==> config.mk <==
export PLATFORM = ihp-sg13g2
export DESIGN_NAME = serial_adder_flat
export DESIGN_NICKNAME = d
export VERILOG_FILES = /design/src/rtl/serial_adder_if.sv /design/src/rtl/serial_adder.sv /design/src/flat_wrapper.sv
export SDC_FILE = /design/constraint.sdc
export NUM_CORES = 1
export LEC_CHECK = 0
export BUFFER_PORTS_ARGS = -buffer_cell sg13g2_buf_2
export CAP_MARGIN = 20
export CORE_MARGIN = 25
export CORE_UTILIZATION = 60
export DETAILED_ROUTE_END_ITERATION = 8
export HOLD_SLACK_MARGIN = 0.06
export PLACE_DENSITY = 0.91
export SLEW_MARGIN = 20
export SYNTH_ARGS = -nofsm -noshare
export SYNTH_HDL_FRONTEND = slang
export SYNTH_SLANG_ARGS = --single-unit
==> constraint.sdc <==
create_clock -name clk -period 2.8 [get_ports clk]
set_input_delay 0.42 -clock clk [delete_from_list [all_inputs] [get_ports clk]]
set_output_delay 0.42 -clock clk [all_outputs]
set_load 0.05 [all_outputs]
==> src/rtl/serial_adder_if.sv <==
// ---------------------------------------------------------------------------
// serial_adder_if
//
// Purpose:
//   Bundles the operation handshake and data bus of the bit-serial
//   adder/subtractor so that the requester and the adder can be connected
//   through a single port.
//
// Signals:
//   start     requester -> adder   request to begin an operation
//   i1        requester -> adder   operand A (WIDTH bits)
//   i2        requester -> adder   operand B (WIDTH bits)
//   cin       requester -> adder   carry-in for add, ignored for subtract
//   sub       requester -> adder   0 = i1+i2+cin, 1 = i1-i2
//   busy      adder -> requester   bits are being processed
//   done      adder -> requester   one-cycle result-valid pulse
//   sum       adder -> requester   result (WIDTH bits)
//   carry     adder -> requester   carry out of the MSB (sub: 1 = no borrow)
//   overflow  adder -> requester   signed overflow
//
// Modports:
//   master  the requester side (drives operands and start)
//   slave   the adder side (drives status and result)
// ---------------------------------------------------------------------------
interface serial_adder_if #(
    parameter int WIDTH = 8
);
    logic             start;
    logic [WIDTH-1:0] i1;
    logic [WIDTH-1:0] i2;
    logic             cin;
    logic             sub;
    logic             busy;
    logic             done;
    logic [WIDTH-1:0] sum;
    logic             carry;
    logic             overflow;

    modport master (
        output start,
        output i1,
        output i2,
        output cin,
        output sub,
        input  busy,
        input  done,
        input  sum,
        input  carry,
        input  overflow
    );

    modport slave (
        input  start,
        input  i1,
        input  i2,
        input  cin,
        input  sub,
        output busy,
        output done,
        output sum,
        output carry,
        output overflow
    );
endinterface

==> src/rtl/serial_adder.sv <==
// ---------------------------------------------------------------------------
// serial_adder
//
// Purpose:
//   Bit-serial WIDTH-bit adder/subtractor built from a single full-adder
//   slice and a registered carry. Operands are processed LSB first, one bit
//   per clock, giving a latency of WIDTH+1 cycles from the accepted start to
//   the done pulse. Subtraction is performed as i1 + ~i2 + 1. Signed
//   overflow is the carry into the MSB XOR the carry out of the MSB.
//
// Parameters:
//   WIDTH     operand and result width in bits (>= 1)
//
// Ports:
//   clk       rising-edge clock
//   rst       synchronous, active-high reset (highest priority)
//   bus       serial_adder_if slave modport:
//               start/i1/i2/cin/sub in, busy/done/sum/carry/overflow out
//
// Operation:
//   IDLE --start--> RUN (WIDTH cycles) --> DONE (1 cycle) --> IDLE,
//   or DONE --start--> RUN for back-to-back operations. Start is ignored
//   while RUN. Operands, mode and effective carry-in are latched on the
//   accepted start, so the inputs may change freely afterwards.
// ---------------------------------------------------------------------------
module serial_adder #(
    parameter int WIDTH = 8
) (
    input  logic          clk,
    input  logic          rst,
    serial_adder_if.slave bus
);

    // Bit counter is clog2(WIDTH) wide, with a floor of one bit for WIDTH=1.
    localparam int                CNT_W    = (WIDTH > 1) ? $clog2(WIDTH) : 1;
    localparam logic [CNT_W-1:0]  CNT_LAST = CNT_W'(WIDTH - 1);

    localparam logic [1:0] S_IDLE = 2'd0;
    localparam logic [1:0] S_RUN  = 2'd1;
    localparam logic [1:0] S_DONE = 2'd2;

    // Single full-adder slice: returns {carry_out, sum_bit}.
    function automatic logic [1:0] full_add(input logic a, input logic b, input logic c);
        logic s;
        logic co;
        s  = a ^ b ^ c;
        co = (a & b) | (c & (a ^ b));
        return {co, s};
    endfunction

    logic [1:0]       r_state;
    logic [WIDTH-1:0] r_a;
    logic [WIDTH-1:0] r_b;
    logic [WIDTH-1:0] r_sum;
    logic             r_c;
    logic             r_carry;
    logic             r_ovf;
    logic [CNT_W-1:0] r_cnt;

    logic             w_accept;
    logic             w_last;
    logic             w_a_bit;
    logic             w_b_bit;
    logic [1:0]       w_fa;

    // A start is only honoured when no bits are in flight; the DONE cycle
    // counts as free so that operations can run back to back.
    always_comb begin
        w_accept = bus.start && (r_state != S_RUN);
        w_last   = (r_cnt == CNT_LAST);
        w_a_bit  = r_a[r_cnt];
        w_b_bit  = r_b[r_cnt];
        w_fa     = full_add(w_a_bit, w_b_bit, r_c);
    end

    always_ff @(posedge clk) begin
        if (rst) begin
            r_state <= S_IDLE;
            r_cnt   <= '0;
            r_c     <= 1'b0;
            r_sum   <= '0;
            r_carry <= 1'b0;
            r_ovf   <= 1'b0;
        end else begin
            case (r_state)
                S_IDLE, S_DONE: begin
                    if (w_accept) begin
                        // Subtract is folded into the add path: invert B and
                        // force the carry-in to 1 (two's complement negate).
                        r_a     <= bus.i1;
                        r_b     <= bus.sub ? ~bus.i2 : bus.i2;
                        r_c     <= bus.sub ? 1'b1 : bus.cin;
                        r_cnt   <= '0;
                        r_sum   <= '0;
                        r_carry <= 1'b0;
                        r_ovf   <= 1'b0;
                        r_state <= S_RUN;
                    end else begin
                        r_state <= S_IDLE;
                    end
                end

                S_RUN: begin
                    r_sum[r_cnt] <= w_fa[0];
                    r_c          <= w_fa[1];
                    if (w_last) begin
                        // On the MSB the registered carry is the carry into
                        // the MSB, so overflow falls out directly.
                        r_carry <= w_fa[1];
                        r_ovf   <= r_c ^ w_fa[1];
                        r_state <= S_DONE;
                    end else begin
                        r_cnt <= r_cnt + 1'b1;
                    end
                end

                default: begin
                    r_state <= S_IDLE;
                end
            endcase
        end
    end

    assign bus.busy     = (r_state == S_RUN);
    assign bus.done     = (r_state == S_DONE);
    assign bus.sum      = r_sum;
    assign bus.carry    = r_carry;
    assign bus.overflow = r_ovf;

endmodule

==> src/flat_wrapper.sv <==
// flat-port wrapper written by rule: the top's interface ports become plain ports
module serial_adder_flat 
#(
    parameter int WIDTH = 8
)
  (clk, rst, bus_start, bus_i1, bus_i2, bus_cin, bus_sub, bus_busy, bus_done, bus_sum, bus_carry, bus_overflow);
  serial_adder_if #(.WIDTH(WIDTH)) bus_i ();
  input  logic clk;
  input  logic rst;
  input wire logic [$bits(bus_i.start)-1:0] bus_start;
  input wire logic [$bits(bus_i.i1)-1:0] bus_i1;
  input wire logic [$bits(bus_i.i2)-1:0] bus_i2;
  input wire logic [$bits(bus_i.cin)-1:0] bus_cin;
  input wire logic [$bits(bus_i.sub)-1:0] bus_sub;
  output wire logic [$bits(bus_i.busy)-1:0] bus_busy;
  output wire logic [$bits(bus_i.done)-1:0] bus_done;
  output wire logic [$bits(bus_i.sum)-1:0] bus_sum;
  output wire logic [$bits(bus_i.carry)-1:0] bus_carry;
  output wire logic [$bits(bus_i.overflow)-1:0] bus_overflow;
  assign bus_i.start = bus_start;
  assign bus_i.i1 = bus_i1;
  assign bus_i.i2 = bus_i2;
  assign bus_i.cin = bus_cin;
  assign bus_i.sub = bus_sub;
  assign bus_busy = bus_i.busy;
  assign bus_done = bus_i.done;
  assign bus_sum = bus_i.sum;
  assign bus_carry = bus_i.carry;
  assign bus_overflow = bus_i.overflow;
  serial_adder #(.WIDTH(WIDTH)) u_core (.clk(clk), .rst(rst), .bus(bus_i));
endmodule
==> ihp-sg13g2_excerpts/config.mk <==
# Some lines of ihp-sg13g2/config.mk
# A value set with ?= is a default, which the design's own settings replace.
export DONT_USE_CELLS += \
sg13g2_lgcp_1 \
sg13g2_sighold \
sg13g2_slgcp_1 \
sg13g2_dfrbp_2
export MIN_ROUTING_LAYER    ?= Metal2
export MAX_ROUTING_LAYER    ?= Metal5
==> ihp-sg13g2_excerpts/tech.lef <==
# Some lines of ihp-sg13g2/lef/sg13g2_tech.lef
LAYER Metal1
  TYPE ROUTING ;
  DIRECTION HORIZONTAL ;
  PITCH 0.42 ;
  WIDTH 0.16 ;
END Metal1
LAYER Metal2
  TYPE ROUTING ;
  DIRECTION VERTICAL ;
  PITCH 0.48 ;
  WIDTH 0.20 ;
END Metal2
LAYER Metal3
  TYPE ROUTING ;
  DIRECTION HORIZONTAL ;
  PITCH 0.42 ;
  WIDTH 0.20 ;
END Metal3
LAYER Metal4
  TYPE ROUTING ;
  DIRECTION VERTICAL ;
  PITCH 0.48 ;
  WIDTH 0.20 ;
END Metal4
LAYER Metal5
  TYPE ROUTING ;
  DIRECTION HORIZONTAL ;
  PITCH 0.42 ;
  WIDTH 0.20 ;
END Metal5
# Some lines of ihp-sg13g2/lef/sg13g2_stdcell.lef
SITE CoreSite
  CLASS CORE ;
  SIZE 0.48 BY 3.78 ;
END CoreSite
==> ihp-sg13g2_excerpts/setRC.tcl <==
# Some lines of ihp-sg13g2/setRC.tcl
# Resistance in kohm and capacitance in pF, per um of wire. Final timing uses extracted values instead.
set_layer_rc -layer Metal2 -resistance 2.53519E-03 -capacitance 1.69121E-04
set_layer_rc -layer Metal3 -resistance 1.54329E-03 -capacitance 1.82832E-04
set_layer_rc -layer Metal4 -resistance 6.31424E-04 -capacitance 1.66454E-04
set_layer_rc -layer Metal5 -resistance 6.84051E-04 -capacitance 8.57431E-05
set_wire_rc -signal -resistance 2.07259E-03 -capacitance 1.73072E-04
set_wire_rc -clock -resistance 2.48603E-03 -capacitance 1.44812E-04
==> ihp-sg13g2_excerpts/cells.lib <==
/* Excerpt of the cell library that the flow read, with its values unchanged. It holds, for a
   selection of cell families, the type with the most instances after synthesis of run 1. It also
   covers part of the worst setup path after layout of run 1. Some of that path's arcs have their
   delay table, in full. The other tables are samples, cut to their first index points. Other cells,
   attributes and tables are omitted. */
/* ihp-sg13g2/lib/sg13g2_stdcell_typ_1p20V_25C.lib */
library (sg13g2_stdcell_typ_1p20V_25C) {
  delay_model : table_lookup;
  capacitive_load_unit (1,pf);
  leakage_power_unit : "1pW";
  time_unit : "1ns";
  voltage_unit : "1V";
  input_threshold_pct_fall : 50;
  input_threshold_pct_rise : 50;
  nom_temperature : 25;
  nom_voltage : 1.2;
  output_threshold_pct_fall : 50;
  output_threshold_pct_rise : 50;
  slew_lower_threshold_pct_fall : 20;
  slew_lower_threshold_pct_rise : 20;
  slew_upper_threshold_pct_fall : 80;
  slew_upper_threshold_pct_rise : 80;
  operating_conditions (sg13g2_stdcell_typ_1p20V_25C) {
    process : 1;
    temperature : 25;
    voltage : 1.2;
  }
  power_lut_template (POWER_7x7ds1) {
    variable_1 : input_transition_time;
    variable_2 : total_output_net_capacitance;
  }
  lu_table_template (TIMING_DELAY_7x7ds1) {
    variable_1 : input_net_transition;
    variable_2 : total_output_net_capacitance;
  }
  power_lut_template (passive_POWER_7x1ds1) {
    variable_1 : input_transition_time;
  }
  cell (sg13g2_a21oi_1) {
    area : 9.072;
    cell_leakage_power : 114.477;
    pin (Y) {
      direction : "output";
      function : "!((A1*A2)+B1)";
    }
    pin (A1) {
      direction : "input";
      capacitance : 0.00301392;
    }
    pin (A2) {
      direction : "input";
      capacitance : 0.00304949;
    }
    pin (B1) {
      direction : "input";
      capacitance : 0.00287829;
    }
  }
  cell (sg13g2_dfrbpq_1) {
    area : 48.9888;
    cell_leakage_power : 510.516;
    pin (Q) {
      direction : "output";
      function : "IQ";
      timing () {
        related_pin : "CLK";
        timing_sense : non_unate;
        timing_type : rising_edge;
        cell_rise (TIMING_DELAY_7x7ds1) {
          index_1 ("0.0186, 0.0966, 0.174, 0.3294, 0.6408, 1.263, 2.5074");
          index_2 ("0.001, 0.0234, 0.039, 0.0648, 0.108, 0.18, 0.3");
          values ( \
            "0.156312, 0.221556, 0.264872, 0.336742, 0.456284, 0.655461, 0.98727", \
            "0.193883, 0.259702, 0.303134, 0.374646, 0.494267, 0.693571, 1.02603", \
            "0.219552, 0.28525, 0.328671, 0.400172, 0.519756, 0.718981, 1.05283", \
            "0.258003, 0.323679, 0.367198, 0.438686, 0.558207, 0.75734, 1.0894", \
            "0.313349, 0.378983, 0.422406, 0.494019, 0.613563, 0.812697, 1.14462", \
            "0.389671, 0.455303, 0.498808, 0.570266, 0.689911, 0.889149, 1.22102", \
            "0.492522, 0.55849, 0.601935, 0.673454, 0.793027, 0.992345, 1.32417" \
          );
        }
      }
    }
    pin (CLK) {
      direction : "input";
      capacitance : 0.00276968;
      internal_power () {
        rise_power (passive_POWER_7x1ds1) {
          index_1 ("0.0186, 0.0966, 0.174");
          values ( \
            "0.0110468, 0.0106605, 0.0106869" \
          );
        }
      }
    }
    pin (D) {
      direction : "input";
      capacitance : 0.00141962;
    }
    pin (RESET_B) {
      direction : "input";
      capacitance : 0.00508666;
    }
    ff (IQ,IQN) {
      clear : "RESET_B'";
      clocked_on : "CLK";
      next_state : "D";
    }
  }
  cell (sg13g2_mux2_1) {
    area : 18.144;
    cell_leakage_power : 246.339;
    pin (X) {
      direction : "output";
      function : "(!S*A0)+(S*A1)";
      internal_power () {
        related_pin : "S";
        rise_power (POWER_7x7ds1) {
          index_1 ("0.0186, 0.0966, 0.174");
          index_2 ("0.001, 0.0234");
          values ( \
            "0.00907677, 0.00945737", \
            "0.00898543, 0.00934673", \
            "0.00895423, 0.00924473" \
          );
        }
      }
    }
    pin (A0) {
      direction : "input";
      capacitance : 0.00278055;
    }
    pin (A1) {
      direction : "input";
      capacitance : 0.00288461;
    }
    pin (S) {
      direction : "input";
      capacitance : 0.00505031;
    }
  }
  cell (sg13g2_nand3_1) {
    area : 9.072;
    cell_leakage_power : 87.1848;
    pin (Y) {
      direction : "output";
      function : "!(A*B*C)";
    }
    pin (A) {
      direction : "input";
      capacitance : 0.00287977;
    }
    pin (B) {
      direction : "input";
      capacitance : 0.00300949;
    }
    pin (C) {
      direction : "input";
      capacitance : 0.00297917;
    }
  }
  cell (sg13g2_nor2_1) {
    area : 7.2576;
    cell_leakage_power : 82.9235;
    pin (Y) {
      direction : "output";
      function : "!(A+B)";
    }
    pin (A) {
      direction : "input";
      capacitance : 0.00304068;
    }
    pin (B) {
      direction : "input";
      capacitance : 0.00291906;
    }
  }
  cell (sg13g2_o21ai_1) {
    area : 9.072;
    pin (Y) {
      direction : "output";
      function : "!((A1+A2)*B1)";
      timing () {
        related_pin : "A1";
        timing_sense : negative_unate;
        timing_type : combinational;
        cell_rise (TIMING_DELAY_7x7ds1) {
          index_1 ("0.0186, 0.0966, 0.174, 0.3294, 0.6408, 1.263, 2.5074");
          index_2 ("0.001, 0.0234, 0.039, 0.0648, 0.108, 0.18, 0.3");
          values ( \
            "0.0668415, 0.223627, 0.330984, 0.508018, 0.804765, 1.29807, 2.12143", \
            "0.0953483, 0.256032, 0.363672, 0.540956, 0.837477, 1.33134, 2.15476", \
            "0.113884, 0.283765, 0.391799, 0.569293, 0.86581, 1.36012, 2.18272", \
            "0.14018, 0.334521, 0.447091, 0.626565, 0.923634, 1.41808, 2.24234", \
            "0.177062, 0.419033, 0.545726, 0.737104, 1.04045, 1.5361, 2.35958", \
            "0.230108, 0.545586, 0.69841, 0.92049, 1.25197, 1.76604, 2.59242", \
            "0.311662, 0.729801, 0.929623, 1.20332, 1.59581, 2.17108, 3.04503" \
          );
        }
      }
    }
    pin (A1) {
      direction : "input";
      capacitance : 0.00337155;
    }
    pin (A2) {
      direction : "input";
      capacitance : 0.0033406;
    }
    pin (B1) {
      direction : "input";
      capacitance : 0.00320963;
    }
  }
}
# [Use of the excerpt's cells after synthesis of run 1]
[synth_cell_usage] lib_cell="dfrbpq_1" count=32 area_um2=1567.6
[synth_cell_usage] lib_cell="nand3_1" count=25 area_um2=226.8
[synth_cell_usage] lib_cell="nor2_1" count=18 area_um2=130.6
[synth_cell_usage] lib_cell="mux2_1" count=15 area_um2=272.2
[synth_cell_usage] lib_cell="a21oi_1" count=13 area_um2=117.9
[synth_cell_usage] lib_cell="o21ai_1" count=7 area_um2=63.5
[synth_cell_usage] lib_cell="other types (19)" count=75 area_um2=816.4
[synth_cell_usage] lib_cell="total" count=185 area_um2=3195.1

# [Worst setup path after layout of run 1, arc by arc]
# Loads are pin plus wire capacitance. Wire resistance can move a delay away from a plain table lookup.
[layout_launch] path_type="flip-flop to flip-flop" launch_clock_arrival_ns=0.2178
[layout_path_arcs] lib_cell="dfrbpq_1" pins="CLK->Q" edges="rise->rise" wire_delay_in_ns=0.0000 in_slew_ns=0.0366 fanout=6 output_load_pF=0.0262 cell_delay_ns=0.2378
[layout_path_arcs] lib_cell="buf_1" pins="A->X" edges="rise->rise" wire_delay_in_ns=0.0004 in_slew_ns=0.1120 fanout=4 output_load_pF=0.0242 cell_delay_ns=0.1557
[layout_path_arcs] lib_cell="mux2_1" pins="S->X" edges="rise->fall" wire_delay_in_ns=0.0002 in_slew_ns=0.1052 fanout=1 output_load_pF=0.0046 cell_delay_ns=0.1850
[layout_path_arcs] lib_cell="mux4_1" pins="A2->X" edges="fall->fall" wire_delay_in_ns=0.0000 in_slew_ns=0.0392 fanout=8 output_load_pF=0.0370 cell_delay_ns=0.2933
[layout_path_arcs] lib_cell="xor2_1" pins="B->X" edges="fall->rise" wire_delay_in_ns=0.0008 in_slew_ns=0.1379 fanout=8 output_load_pF=0.0428 cell_delay_ns=0.3427
[layout_path_arcs] lib_cell="xnor2_1" pins="A->Y" edges="rise->fall" wire_delay_in_ns=0.0004 in_slew_ns=0.3728 fanout=1 output_load_pF=0.0036 cell_delay_ns=0.1436
[layout_path_arcs] lib_cell="o21ai_1" pins="A1->Y" edges="fall->rise" wire_delay_in_ns=0.0000 in_slew_ns=0.0798 fanout=1 output_load_pF=0.0026 cell_delay_ns=0.1003
[layout_capture] arrival_ns=1.6782 t_required_ns=2.8860 path_slack_ns=1.2078

==> results of run 1 <==
-- cell families (layout without fill, tap and decap cells) --
group	Yosys count	after routing	synth area share
AO/OA/AOI/OAI	24	24	0.0715
XOR/XNOR	11	11	0.0500
buffers and inverters	15	58	0.0369
flip-flops	32	32	0.491
multiplexers	17	17	0.109
other	1	32	0.00227
AND/OR/NAND/NOR	85	85	0.240
-- how the worst max path moves through the flow --
stage	from	end	slack, ps	cells past startpoint
CTS	u_core.r_cnt[1]	u_core.bus.sum[7]	1190	6
finish	u_core.r_cnt[1]	u_core.bus.sum[7]	1210	6
detailed placement	bus_start	u_core.r_b[7]	1120	8
global route	u_core.r_cnt[1]	u_core.bus.sum[7]	1090	6
floorplan	rst	u_core.r_a[3]	1510	4
global placement	bus_start	u_core.r_b[7]	1190	8
-- worst max-delay path, stage by stage (launching register included) --
cell,delay [ps]
dfrbpq_1,240
buf_1,160
mux2_1,190
mux4_1,290
xor2_1,340
xnor2_1,140
o21ai_1,100
-- final cells by class --
type                    instances  area, um2
flip-flops and latches         32       1570
multi-input cells             137       1500
fillers                       234       1090
repair buffers                 44        377
tie cells                      32        232
clock buffers                   9        131
inverters                       5       27.2
-- layout by cell type (no fill, tap or decap) --
| cell type | n |
|---|---|
| nor3_1 | 4 |
| nor2_1 | 18 |
| nor4_1 | 1 |
| and3_1 | 2 |
| mux4_1 | 2 |
| and2_1 | 3 |
| nand2_1 | 8 |
| tiehi | 32 |
| o21ai_1 | 7 |
| a22oi_1 | 2 |
| nor2b_1 | 6 |
| xor2_1 | 1 |
| nand2b_1 | 8 |
| inv_1 | 5 |
| buf_4 | 9 |
| mux2_1 | 15 |
| buf_1 | 12 |
| nand3_1 | 25 |
| xnor2_1 | 10 |
| nand3b_1 | 9 |
| a21o_1 | 2 |
| or2_1 | 1 |
| a21oi_1 | 13 |
| dfrbpq_1 | 32 |
| buf_2 | 32 |
-- where the power goes --
| group | internal, mW | switching [mW] | total [mW] |
|---|---|---|---|
| clock | 0.117 | 0.0970 | 0.214 |
| combinational | 0.0782 | 0.0842 | 0.162 |
| sequential | 0.676 | 0.0196 | 0.696 |
-- registers in the layout (all words and copies together), names as in the netlist --
register,cells
u_core.r_c,1
u_core.bus.overflow,1
u_core.r_state,2
u_core.r_a,8
u_core.bus.sum,8
u_core.r_cnt,3
u_core.bus.carry,1
u_core.r_b,8
-- metal layers --
metal | vias up | wire (um) | track usage
Metal3 | 11 | 2340 | 0.0774
Metal4 | 0 | 42 | 0
Metal1 | 787 | - | -
Metal2 | 570 | 3020 | 0.131
Metal5 | - | 0 | 0
==> results by group, run 1 <==
Run status
  – Status: finished, final reports clean

Global routing
  – Total GRT Usage: 0.0506
  – Initial antenna violation count: 0
  – Global-route wire length before repair: 8620 um
  – Total global routing overflow: 0
  – Number of global-route vias before repair: 1,455
  – Largest net degree at the start of global routing: 9

Setup path
  – CP Capture Type: register
  – R2R cell count: 6
  – FF-to-FF Start: u_core.r_cnt[1]
  – Reg2reg setup slack: 1210 ps
  – Worst EP arrival: 1680 ps
  – CP max FO: 8
  – WS Path Type: reg -> reg
  – CP startpoint kind: register
  – Worst reg2reg endpoint: u_core.bus.sum[7]
  – WP data required: 2890 ps

Drt
  – Final ANT Viol Nets: 0
  – Initial DRC count: 67
  – Vias: 1,368
  – DRC Markers: 0
  – Via density: 5.28
  – Routed WL: 5410 um
  – Routed length per instance: 20.9 um
  – DR pass1 iterations: 4

Clock tree
  – CTS clk-pin slew, worst paths: 40 ps
  – Max Root-Sink Buffers: 2
  – CTS buffer count: 9
  – Clk sink count: 32
  – CTS tree: done
  – CTS resizes: 0
  – Clock latency on the worst-skew pair: 220 ps
  – # Post-CTS Setup Buffers: 0
  – Hold buffers post-CTS: 0
  – CTS H-tree depth: 3
  – Root buf cell: buf_4

Die
  – Num ports: 33
  – Starting density of the core: 0.648
  – Die width: 123 um
  – Standard-cell rows: 18
  – Die extent in y: 123 um
  – Die ar.: 0.0151 mm2
  – Core area: 0.00493 mm2
  – Tap Cells: 0

Timing
  – Relative slew slack: 0.851
  – Worst-Margin Slew: 373 ps
  – RSZ-0062 raised after global routing: no
  – Fin Hold WS: 285 ps
  – Min cycle time layout: 1590 ps
  – Fmax: 628 MHz
  – Max-slew violation count: 0
  – Final Hold Viols: 0
  – Period utilization: 0.569
  – Setup tns final: 0 ps
  – Endpoints failing setup: 0
  – Max-fanout violation count: 0
  – Fin Clk Skew: 3.76 ps
  – Post-route setup slack: 1210 ps

Placement
  – Placed cell count: 250
  – Number of port buffers: 32
  – Pre-CTS WS: 1120 ps
  – DP Area: 0.00371 mm2
  – Routability cong.: 0.467
  – Post-DP HPWL: 4380 um

Worst hold path
  – Hold Path Origin: u_core.bus.overflow
  – Hold Crit Class: reg -> reg
  – Hold EP: u_core.bus.overflow
  – Hold path cells: 2

Logic synthesis
  – Post-synth top cells: dfrbpq_1, nand3_1, nor2_1
  – Post-synthesis cell area: 0.00320 mm2
  – Most instantiated library cell after synthesis: dfrbpq_1
  – Share of the synthesized area in the top cell type: 0.491
  – Synth unique cells: 25
  – Leading area contributor after synthesis: dfrbpq_1
  – Mapped Cells: 185
  – Flops & latches, synth: 32
  – Post-Syn Area per Cell: 17.3 um2
  – Seq/Total Area, Yosys: 0.491
  – Synth warnings: 1
  – Top cells by area, synth: dfrbpq_1, mux2_1, nand3_1
  – Synth Flop Type: dfrbpq_1

Power
  – Max IR drop VDD: 1630 uV
  – PwrDens: 279 mW/mm2
  – Tot Pwr: 1.07 mW
  – Pleak: 86.2 nW

Final layout
  – NumNets Final: 282
  – Share of layout cells above drive strength 1: 0.158
  – Layout Area Growth over Synthesis: 20.1%
  – Inserted Diodes: 0
  – Post-Layout Inst Area: 0.00384 mm2
  – Final non-filler cell total: 259
  – Layout Utilization: 0.778

Flow run
  – Max-Cap Viols: 0
(Power assumes the default switching activity.)
==> run 2, diff against run 1 <==
CORE_UTILIZATION = 51   (was 60)
PLACE_DENSITY = 0.83   (was 0.91)
clock period = 1.41 ns   (was 2.8 ns; I/O delays follow)
==> run 2 against run 1 <==
Against the previous run:
- wire length grew 3.5%
- maximum frequency increased by 22%
- hold slack worse by 100 ps
- total power rose by 100%
- utilization fell by 12 points
- critical path depth unchanged
- count of clock-buffer cells in the layout unchanged
- largest power group unchanged
==> results by group, run 2 (synthesis results as in run 1) <==
Final layout
  – NumNets Final: 290 (was 282)
  – Multi-input gate area: 0.00150 mm2 (unchanged)
  – Share of layout cells above drive strength 1: 0.169 (was 0.158)
  – Post-Layout Inst Area: 0.00390 mm2 (was 0.00384 mm2)
  – Commonest non-fill, non-tap cell in the layout: buf_2
  – FF/Latch Area: 0.00157 mm2 (unchanged)
  – Layout Area Growth over Synthesis: 22.1% (was 20.1%)
  – # fillers: 307 (was 234)
  – Inserted Diodes: 0 (unchanged)
  – Most frequent cells in the layout: buf_2, dfrbpq_1, tiehi (unchanged)

Timing
  – Max-slew violation count: 0 (unchanged)
  – Setup tns final: 0 ps (unchanged)
  – Fin Hold WS: 183 ps (was 285 ps)
  – Post-route setup slack: 102 ps (was 1210 ps)
  – Relative slew slack: 0.900 (was 0.851)
  – Endpoints failing setup: 0 (unchanged)
  – Period utilization: 0.928 (was 0.569)
  – Fin Clk Skew: 6.12 ps (was 3.76 ps)
  – Max-fanout violation count: 0 (unchanged)
  – Min cycle time layout: 1310 ps (was 1590 ps)
  – Worst-Margin Slew: 250 ps (was 373 ps)
  – Fmax: 764 MHz (was 628 MHz)
  – Final Hold Viols: 0 (unchanged)

Setup path
  – R2R cell count: 6 (unchanged)
  – Worst reg2reg endpoint: u_core.bus.sum[3] (was u_core.bus.sum[7])
  – WP data required: 1510 ps (was 2890 ps)
  – Crit path cell chain: mux2_1, mux4_1, xor2_1, buf_2, nand3b_1, nand3_1 (was buf_1, mux2_1, mux4_1, xor2_1, xnor2_1, o21ai_1)
  – FF-to-FF Start: u_core.r_cnt[1] (unchanged)
  – Worst EP arrival: 1400 ps (was 1680 ps)
  – CP max FO: 8 (unchanged)
  – CP startpoint kind: register (unchanged)
  – CP max stage delay: 290 ps (was 340 ps)
  – Reg2reg setup slack: 100 ps (was 1210 ps)
  – Crit path from: u_core.r_cnt[1] (unchanged)
  – CP Capture Type: register (unchanged)
  – Critical Path Sink: u_core.bus.sum[3] (was u_core.bus.sum[7])
  – WS Path Type: reg -> reg (unchanged)
  – CP max stage cell: mux4_1 (was xor2_1)

Drt
  – Metal4 Routed Length: 173 um (was 42 um)
  – Routed WL: 5590 um (was 5410 um)
  – DR pass1 iterations: 4 (unchanged)
  – Via density: 5.38 (was 5.28)
  – Routed length per instance: 21.0 um (was 20.9 um)
  – Vias: 1,437 (was 1,368)
  – Final ANT Viol Nets: 0 (unchanged)
  – Initial DRC count: 51 (was 67)
  – Metal3 wire len: 2280 um (was 2340 um)
  – DRC Markers: 0 (unchanged)
  – Routed length on Metal2: 3140 um (was 3020 um)

Die
  – Standard-cell rows: 20 (was 18)
  – Die width: 129 um (was 123 um)
  – Die extent in y: 129 um (was 123 um)
  – Starting density of the core: 0.540 (was 0.648)
  – Num ports: 33 (unchanged)
  – Die ar.: 0.0167 mm2 (was 0.0151 mm2)
  – Core area: 0.00591 mm2 (was 0.00493 mm2)
  – Tap Cells: 0 (unchanged)

Clock tree
  – CTS clk-pin slew, worst paths: 40 ps (about the same)
  – CTS buffer count: 9 (unchanged)
  – Root buf cell: buf_4 (unchanged)
  – Max Root-Sink Buffers: 2 (unchanged)
  – CTS tree: done (unchanged)
  – Clk sink count: 32 (unchanged)
  – CTS H-tree depth: 3 (unchanged)
  – Clock latency on the worst-skew pair: 220 ps (about the same)

Global routing
  – Initial antenna violation count: 0 (unchanged)
  – Largest net degree at the start of global routing: 9 (unchanged)
  – Total global routing overflow: 0 (unchanged)
  – Metal4 usage: 0 (unchanged)
  – Number of global-route vias before repair: 1,452 (was 1,455)
  – GR Metal2 Demand/Resource: 0.133 (was 0.131)
  – Metal3 GRT Util: 0.0713 (was 0.0774)
  – Global-route wire length before repair: 8880 um (was 8620 um)
  – Total GRT Usage: 0.0493 (was 0.0506)
  – Most used routing layer in global routing: Metal2 (unchanged)

Power
  – PwrDens: 554 mW/mm2 (was 279 mW/mm2)
  – Switching Fraction: 0.193 (was 0.187)
  – Switching pwr: 0.416 mW (was 0.201 mW)
  – Flop pwr share: 0.639 (was 0.649)
  – Gate power share: 0.159 (was 0.151)
  – Pleak: 144 nW (was 86.2 nW)
  – Max IR drop VDD: 3850 uV (was 1630 uV)
  – Internal power: 1.74 mW (was 0.872 mW)
  – Clock Power Share: 0.201 (was 0.200)

Worst hold path
  – Hold Crit Class: in -> reg (was reg -> reg)

Run status
  – Status: finished, final reports clean (unchanged)

Placement
  – Routability cong.: 0.481 (was 0.467)
  – Post-DP HPWL: 4460 um (was 4380 um)
  – DP Area: 0.00374 mm2 (was 0.00371 mm2)
  – Pre-CTS WS: 80.2 ps (was 1120 ps)
  – Number of port buffers: 32 (unchanged)

Flow run
  – Max-Cap Viols: 0 (unchanged)
[run 2: metrics by stage]
step / instances / util / total power, mW
finish: 267 / 0.660 / 2.16
global route: 267 / 0.660 / 2.25
CTS: 264 / 0.655 / 2.16
detailed placement: 255 / 0.633 / 1.73
global placement: 255 / 0.633 / 1.72
floorplan: 216 / - / 1.63
[run 2: metal layers]
layer | part of all wire | vias to the layer above
Metal5 | 0.00072 | -
Metal3 | 0.41 | 39
Metal1 | - | 803
Metal4 | 0.031 | 2
Metal2 | 0.56 | 593
[run 2: worst min-delay path by stage]
stage / endpoint / startpoint / slack, ps / depth (start not counted)
finish: u_core.r_a[6] / bus_i1[6] / 180 / 2
global route: u_core.r_a[2] / bus_i1[2] / 170 / 2
CTS: u_core.r_a[6] / bus_i1[6] / 170 / 2
detailed placement: u_core.bus.overflow / u_core.bus.overflow / 280 / 2
global placement: u_core.bus.overflow / u_core.bus.overflow / 270 / 2
floorplan: u_core.r_b[2] / u_core.r_b[2] / 280 / 2
[run 2: timing repair]
action,CTS,global route
resized for setup,0,2
setup buffers,0,3
endpoints found under the setup margin,0,7
hold buffers,0,0
[run 2: area by class of cell]
| class | instances | share of cell area |
|---|---|---|
| flip-flops and latches | 32 | 0.402 |
| multi-input cells | 137 | 0.385 |
| repair buffers | 52 | 0.113 |
| tie cells | 32 | 0.0595 |
| clock buffers | 9 | 0.0335 |
| inverters | 5 | 0.00697 |
[run 2: critical path: cells and delay by family, from the launching register on]
kind | cells | cell delay, ps
xor gates and xnor gates | 1 | 150
buffers and inverters | 1 | 150
and+or+nand+nor | 2 | 160
muxes | 2 | 480
DFF | 1 | 240
[run 2: power by group through the flow]
| stage | logic, mW | clock network [mW] | registers (mW) |
|---|---|---|---|
| 2_1_floorplan | 0.247 | 0 | 1.39 |
| 3_3_place_gp | 0.322 | 0 | 1.39 |
| 3_5_place_dp | 0.329 | 0 | 1.40 |
| 4_1_cts | 0.331 | 0.446 | 1.38 |
| 5_1_grt | 0.378 | 0.483 | 1.39 |
| 6_report | 0.344 | 0.435 | 1.38 |
==> run 3, diff against run 2 <==
ABC_CLOCK_PERIOD_IN_PS = 1410   (was not set)
BUFFER_PORTS_ARGS = not set   (was -buffer_cell sg13g2_buf_2)
CORE_UTILIZATION = 56   (was 51)
DONT_BUFFER_PORTS = 1   (was not set)
PLACE_DENSITY = 0.82   (was 0.83)
==> run 3 against run 2 <==
Against the previous run:
- maximum frequency is 0.47% higher
- via count shrank 0.84%
- total power is 1.3% lower
- critical path depth is the same
- non-clock buffer count down 36
- largest cell class unchanged
- clock skew down 2.3 ps
- flip-flop and latch count stayed put
- worst setup slack better by 6.1 ps
- sequential power about the same
- highest routed layer is now Metal4
- sequential share of layout area increased by 3.3 points
==> results by group, run 3 (synthesis results as in run 1) <==
Final layout
  – Post-Layout Inst Area: 0.00361 mm2 (was 0.00390 mm2)
  – Inserted Diodes: 0 (unchanged)
  – # fillers: 265 (was 307)
  – NumNets Final: 254 (was 290)
  – Commonest non-fill, non-tap cell in the layout: tiehi (was buf_2)
  – Share of layout cells above drive strength 1: 0.0563 (was 0.169)
  – Most frequent cells in the layout: tiehi, dfrbpq_1, nand3_1 (was buf_2, dfrbpq_1, tiehi)
  – Layout Area Growth over Synthesis: 12.9% (was 22.1%)

Run status
  – Status: finished, final reports clean (unchanged)

Die
  – Die extent in y: 126 um (was 129 um)
  – Num ports: 33 (unchanged)
  – Tap Cells: 0 (unchanged)
  – Die ar.: 0.0158 mm2 (was 0.0167 mm2)
  – Starting density of the core: 0.594 (was 0.540)
  – Core area: 0.00538 mm2 (was 0.00591 mm2)
  – Die width: 126 um (was 129 um)
  – Standard-cell rows: 19 (was 20)

Clock tree
  – Max Root-Sink Buffers: 2 (unchanged)
  – CTS clk-pin slew, worst paths: 40 ps (about the same)
  – # Post-CTS Setup Buffers: 0 (unchanged)
  – Clk sink count: 32 (unchanged)
  – Root buf cell: buf_4 (unchanged)
  – Clock latency on the worst-skew pair: 220 ps (about the same)
  – CTS tree: done (unchanged)
  – CTS buffer count: 9 (unchanged)
  – CTS H-tree depth: 3 (unchanged)

Drt
  – DRC Markers: 0 (unchanged)
  – Via density: 6.17 (was 5.38)
  – Routed length per instance: 24.7 um (was 21.0 um)
  – Vias: 1,425 (was 1,437)
  – DR pass1 iterations: 4 (unchanged)
  – Initial DRC count: 68 (was 51)
  – Final ANT Viol Nets: 0 (unchanged)
  – Routed WL: 5710 um (was 5590 um)

Timing
  – Relative slew slack: 0.823 (was 0.900)
  – RSZ-0062 raised after global routing: no
  – Fmax: 768 MHz (was 764 MHz)
  – Period utilization: 0.923 (was 0.928)
  – Worst-Margin Slew: 445 ps (was 250 ps)
  – Max-fanout violation count: 0 (unchanged)
  – Endpoints failing setup: 0 (unchanged)
  – Min cycle time layout: 1300 ps (was 1310 ps)
  – Final Hold Viols: 0 (unchanged)
  – Max-slew violation count: 0 (unchanged)
  – Fin Clk Skew: 3.83 ps (was 6.12 ps)
  – Setup tns final: 0 ps (unchanged)

Flow run
  – Max-Cap Viols: 0 (unchanged)

Worst hold path
  – Hold Crit Class: in -> reg (unchanged)
  – Hold path cells: 1 (was 2)
  – Hold EP: u_core.r_a[3] (was u_core.r_a[6])
  – Hold Path Origin: bus_i1[3] (was bus_i1[6])

Power
  – Pleak: 128 nW (was 144 nW)
  – PwrDens: 591 mW/mm2 (was 554 mW/mm2)
  – Max IR drop VDD: 8400 uV (was 3850 uV)

Setup path
  – CP max stage delay: 240 ps (was 290 ps)
  – Worst EP arrival: 1390 ps (was 1400 ps)
  – Worst reg2reg endpoint: u_core.bus.sum[6] (was u_core.bus.sum[3])
  – WP data required: 1500 ps (was 1510 ps)
  – R2R cell count: 6 (unchanged)
  – Top delay family on crit path: multiplexers (unchanged)
  – WS Path Type: reg -> reg (unchanged)
  – CP max FO: 7 (was 8)
  – Crit path cell chain: mux2_1, mux4_1, xor2_1, buf_2, nand3b_1, nand3_1 (unchanged)
  – CP max stage cell: dfrbpq_1 (was mux4_1)
  – Reg2reg setup slack: 110 ps (was 100 ps)
  – CP Capture Type: register (unchanged)
  – FF-to-FF Start: u_core.r_cnt[1] (unchanged)
  – Critical path buffers and inverters: 1 (unchanged)
  – CP startpoint kind: register (unchanged)
  – Crit path from: u_core.r_cnt[1] (unchanged)

Global routing
  – Number of global-route vias before repair: 1,358 (was 1,452)
  – Initial antenna violation count: 0 (unchanged)
  – Total GRT Usage: 0.0534 (was 0.0493)
  – Largest net degree at the start of global routing: 10 (was 9)
  – Global-route wire length before repair: 9120 um (was 8880 um)
  – Total global routing overflow: 0 (unchanged)

Placement
  – Routability cong.: 0.494 (was 0.481)
  – Number of port buffers: 0 (was 32)
  – Post-DP HPWL: 4560 um (was 4460 um)
  – DP Area: 0.00346 mm2 (was 0.00374 mm2)
-- run 3: layout make-up --
class	count	area [um2]	area share
Clock buffer	9	131	0.0362
Multi-Input combinational cell	137	1500	0.416
Inverter	5	27.2	0.00755
Timing Repair Buffer	16	145	0.0402
Tie cell	32	232	0.0644
Sequential cell	32	1570	0.435
-- run 3: worst max path at each step --
stage / depth (start not counted) / endpoint
CTS: 6 / u_core.bus.sum[6]
global route: 3 / bus_busy
detailed placement: 6 / u_core.bus.sum[6]
floorplan: 6 / u_core.bus.sum[7]
global placement: 6 / u_core.bus.sum[3]
finish: 6 / u_core.bus.sum[6]
-- run 3: repair_timing --
| action | CTS | global route |
|---|---|---|
| hold buffers | 1 | 0 |
| setup endpoints to repair | 0 | 6 |
| gates resized for setup | 0 | 2 |
| hold endpoints to repair | 3 | 0 |
-- run 3: stage by stage --
stage / setup slack [ps] / hold WS [ps] / utilization / power [mW] / cells
2_1_floorplan: 159 / 279 / - / 1.63 / 216
3_3_place_gp: 155 / 277 / 0.643 / 1.69 / 221
3_5_place_dp: 73.2 / 282 / 0.643 / 1.71 / 221
4_1_cts: 67.8 / 113 / 0.670 / 2.14 / 231
5_1_grt: 0.212 / 95.7 / 0.671 / 2.23 / 231
6_report: 108 / 124 / 0.671 / 2.13 / 231
-- run 3: where the power goes --
part           internal (mW)  total (mW)  switching [mW]
logic                  0.152       0.313           0.161
registers               1.34        1.39          0.0485
clock network          0.233       0.429           0.196
total                   1.73        2.13           0.406
-- run 3: routing by layer --
metal   GRT usage  vias to the layer above  part of all wire  wire length (um)
Metal1          -                      731                 -                 -
Metal2      0.144                      643              0.54              3100
Metal3     0.0771                       51              0.41              2360
Metal4          0                        0             0.045               257
Metal5          0                        -                 0                 0
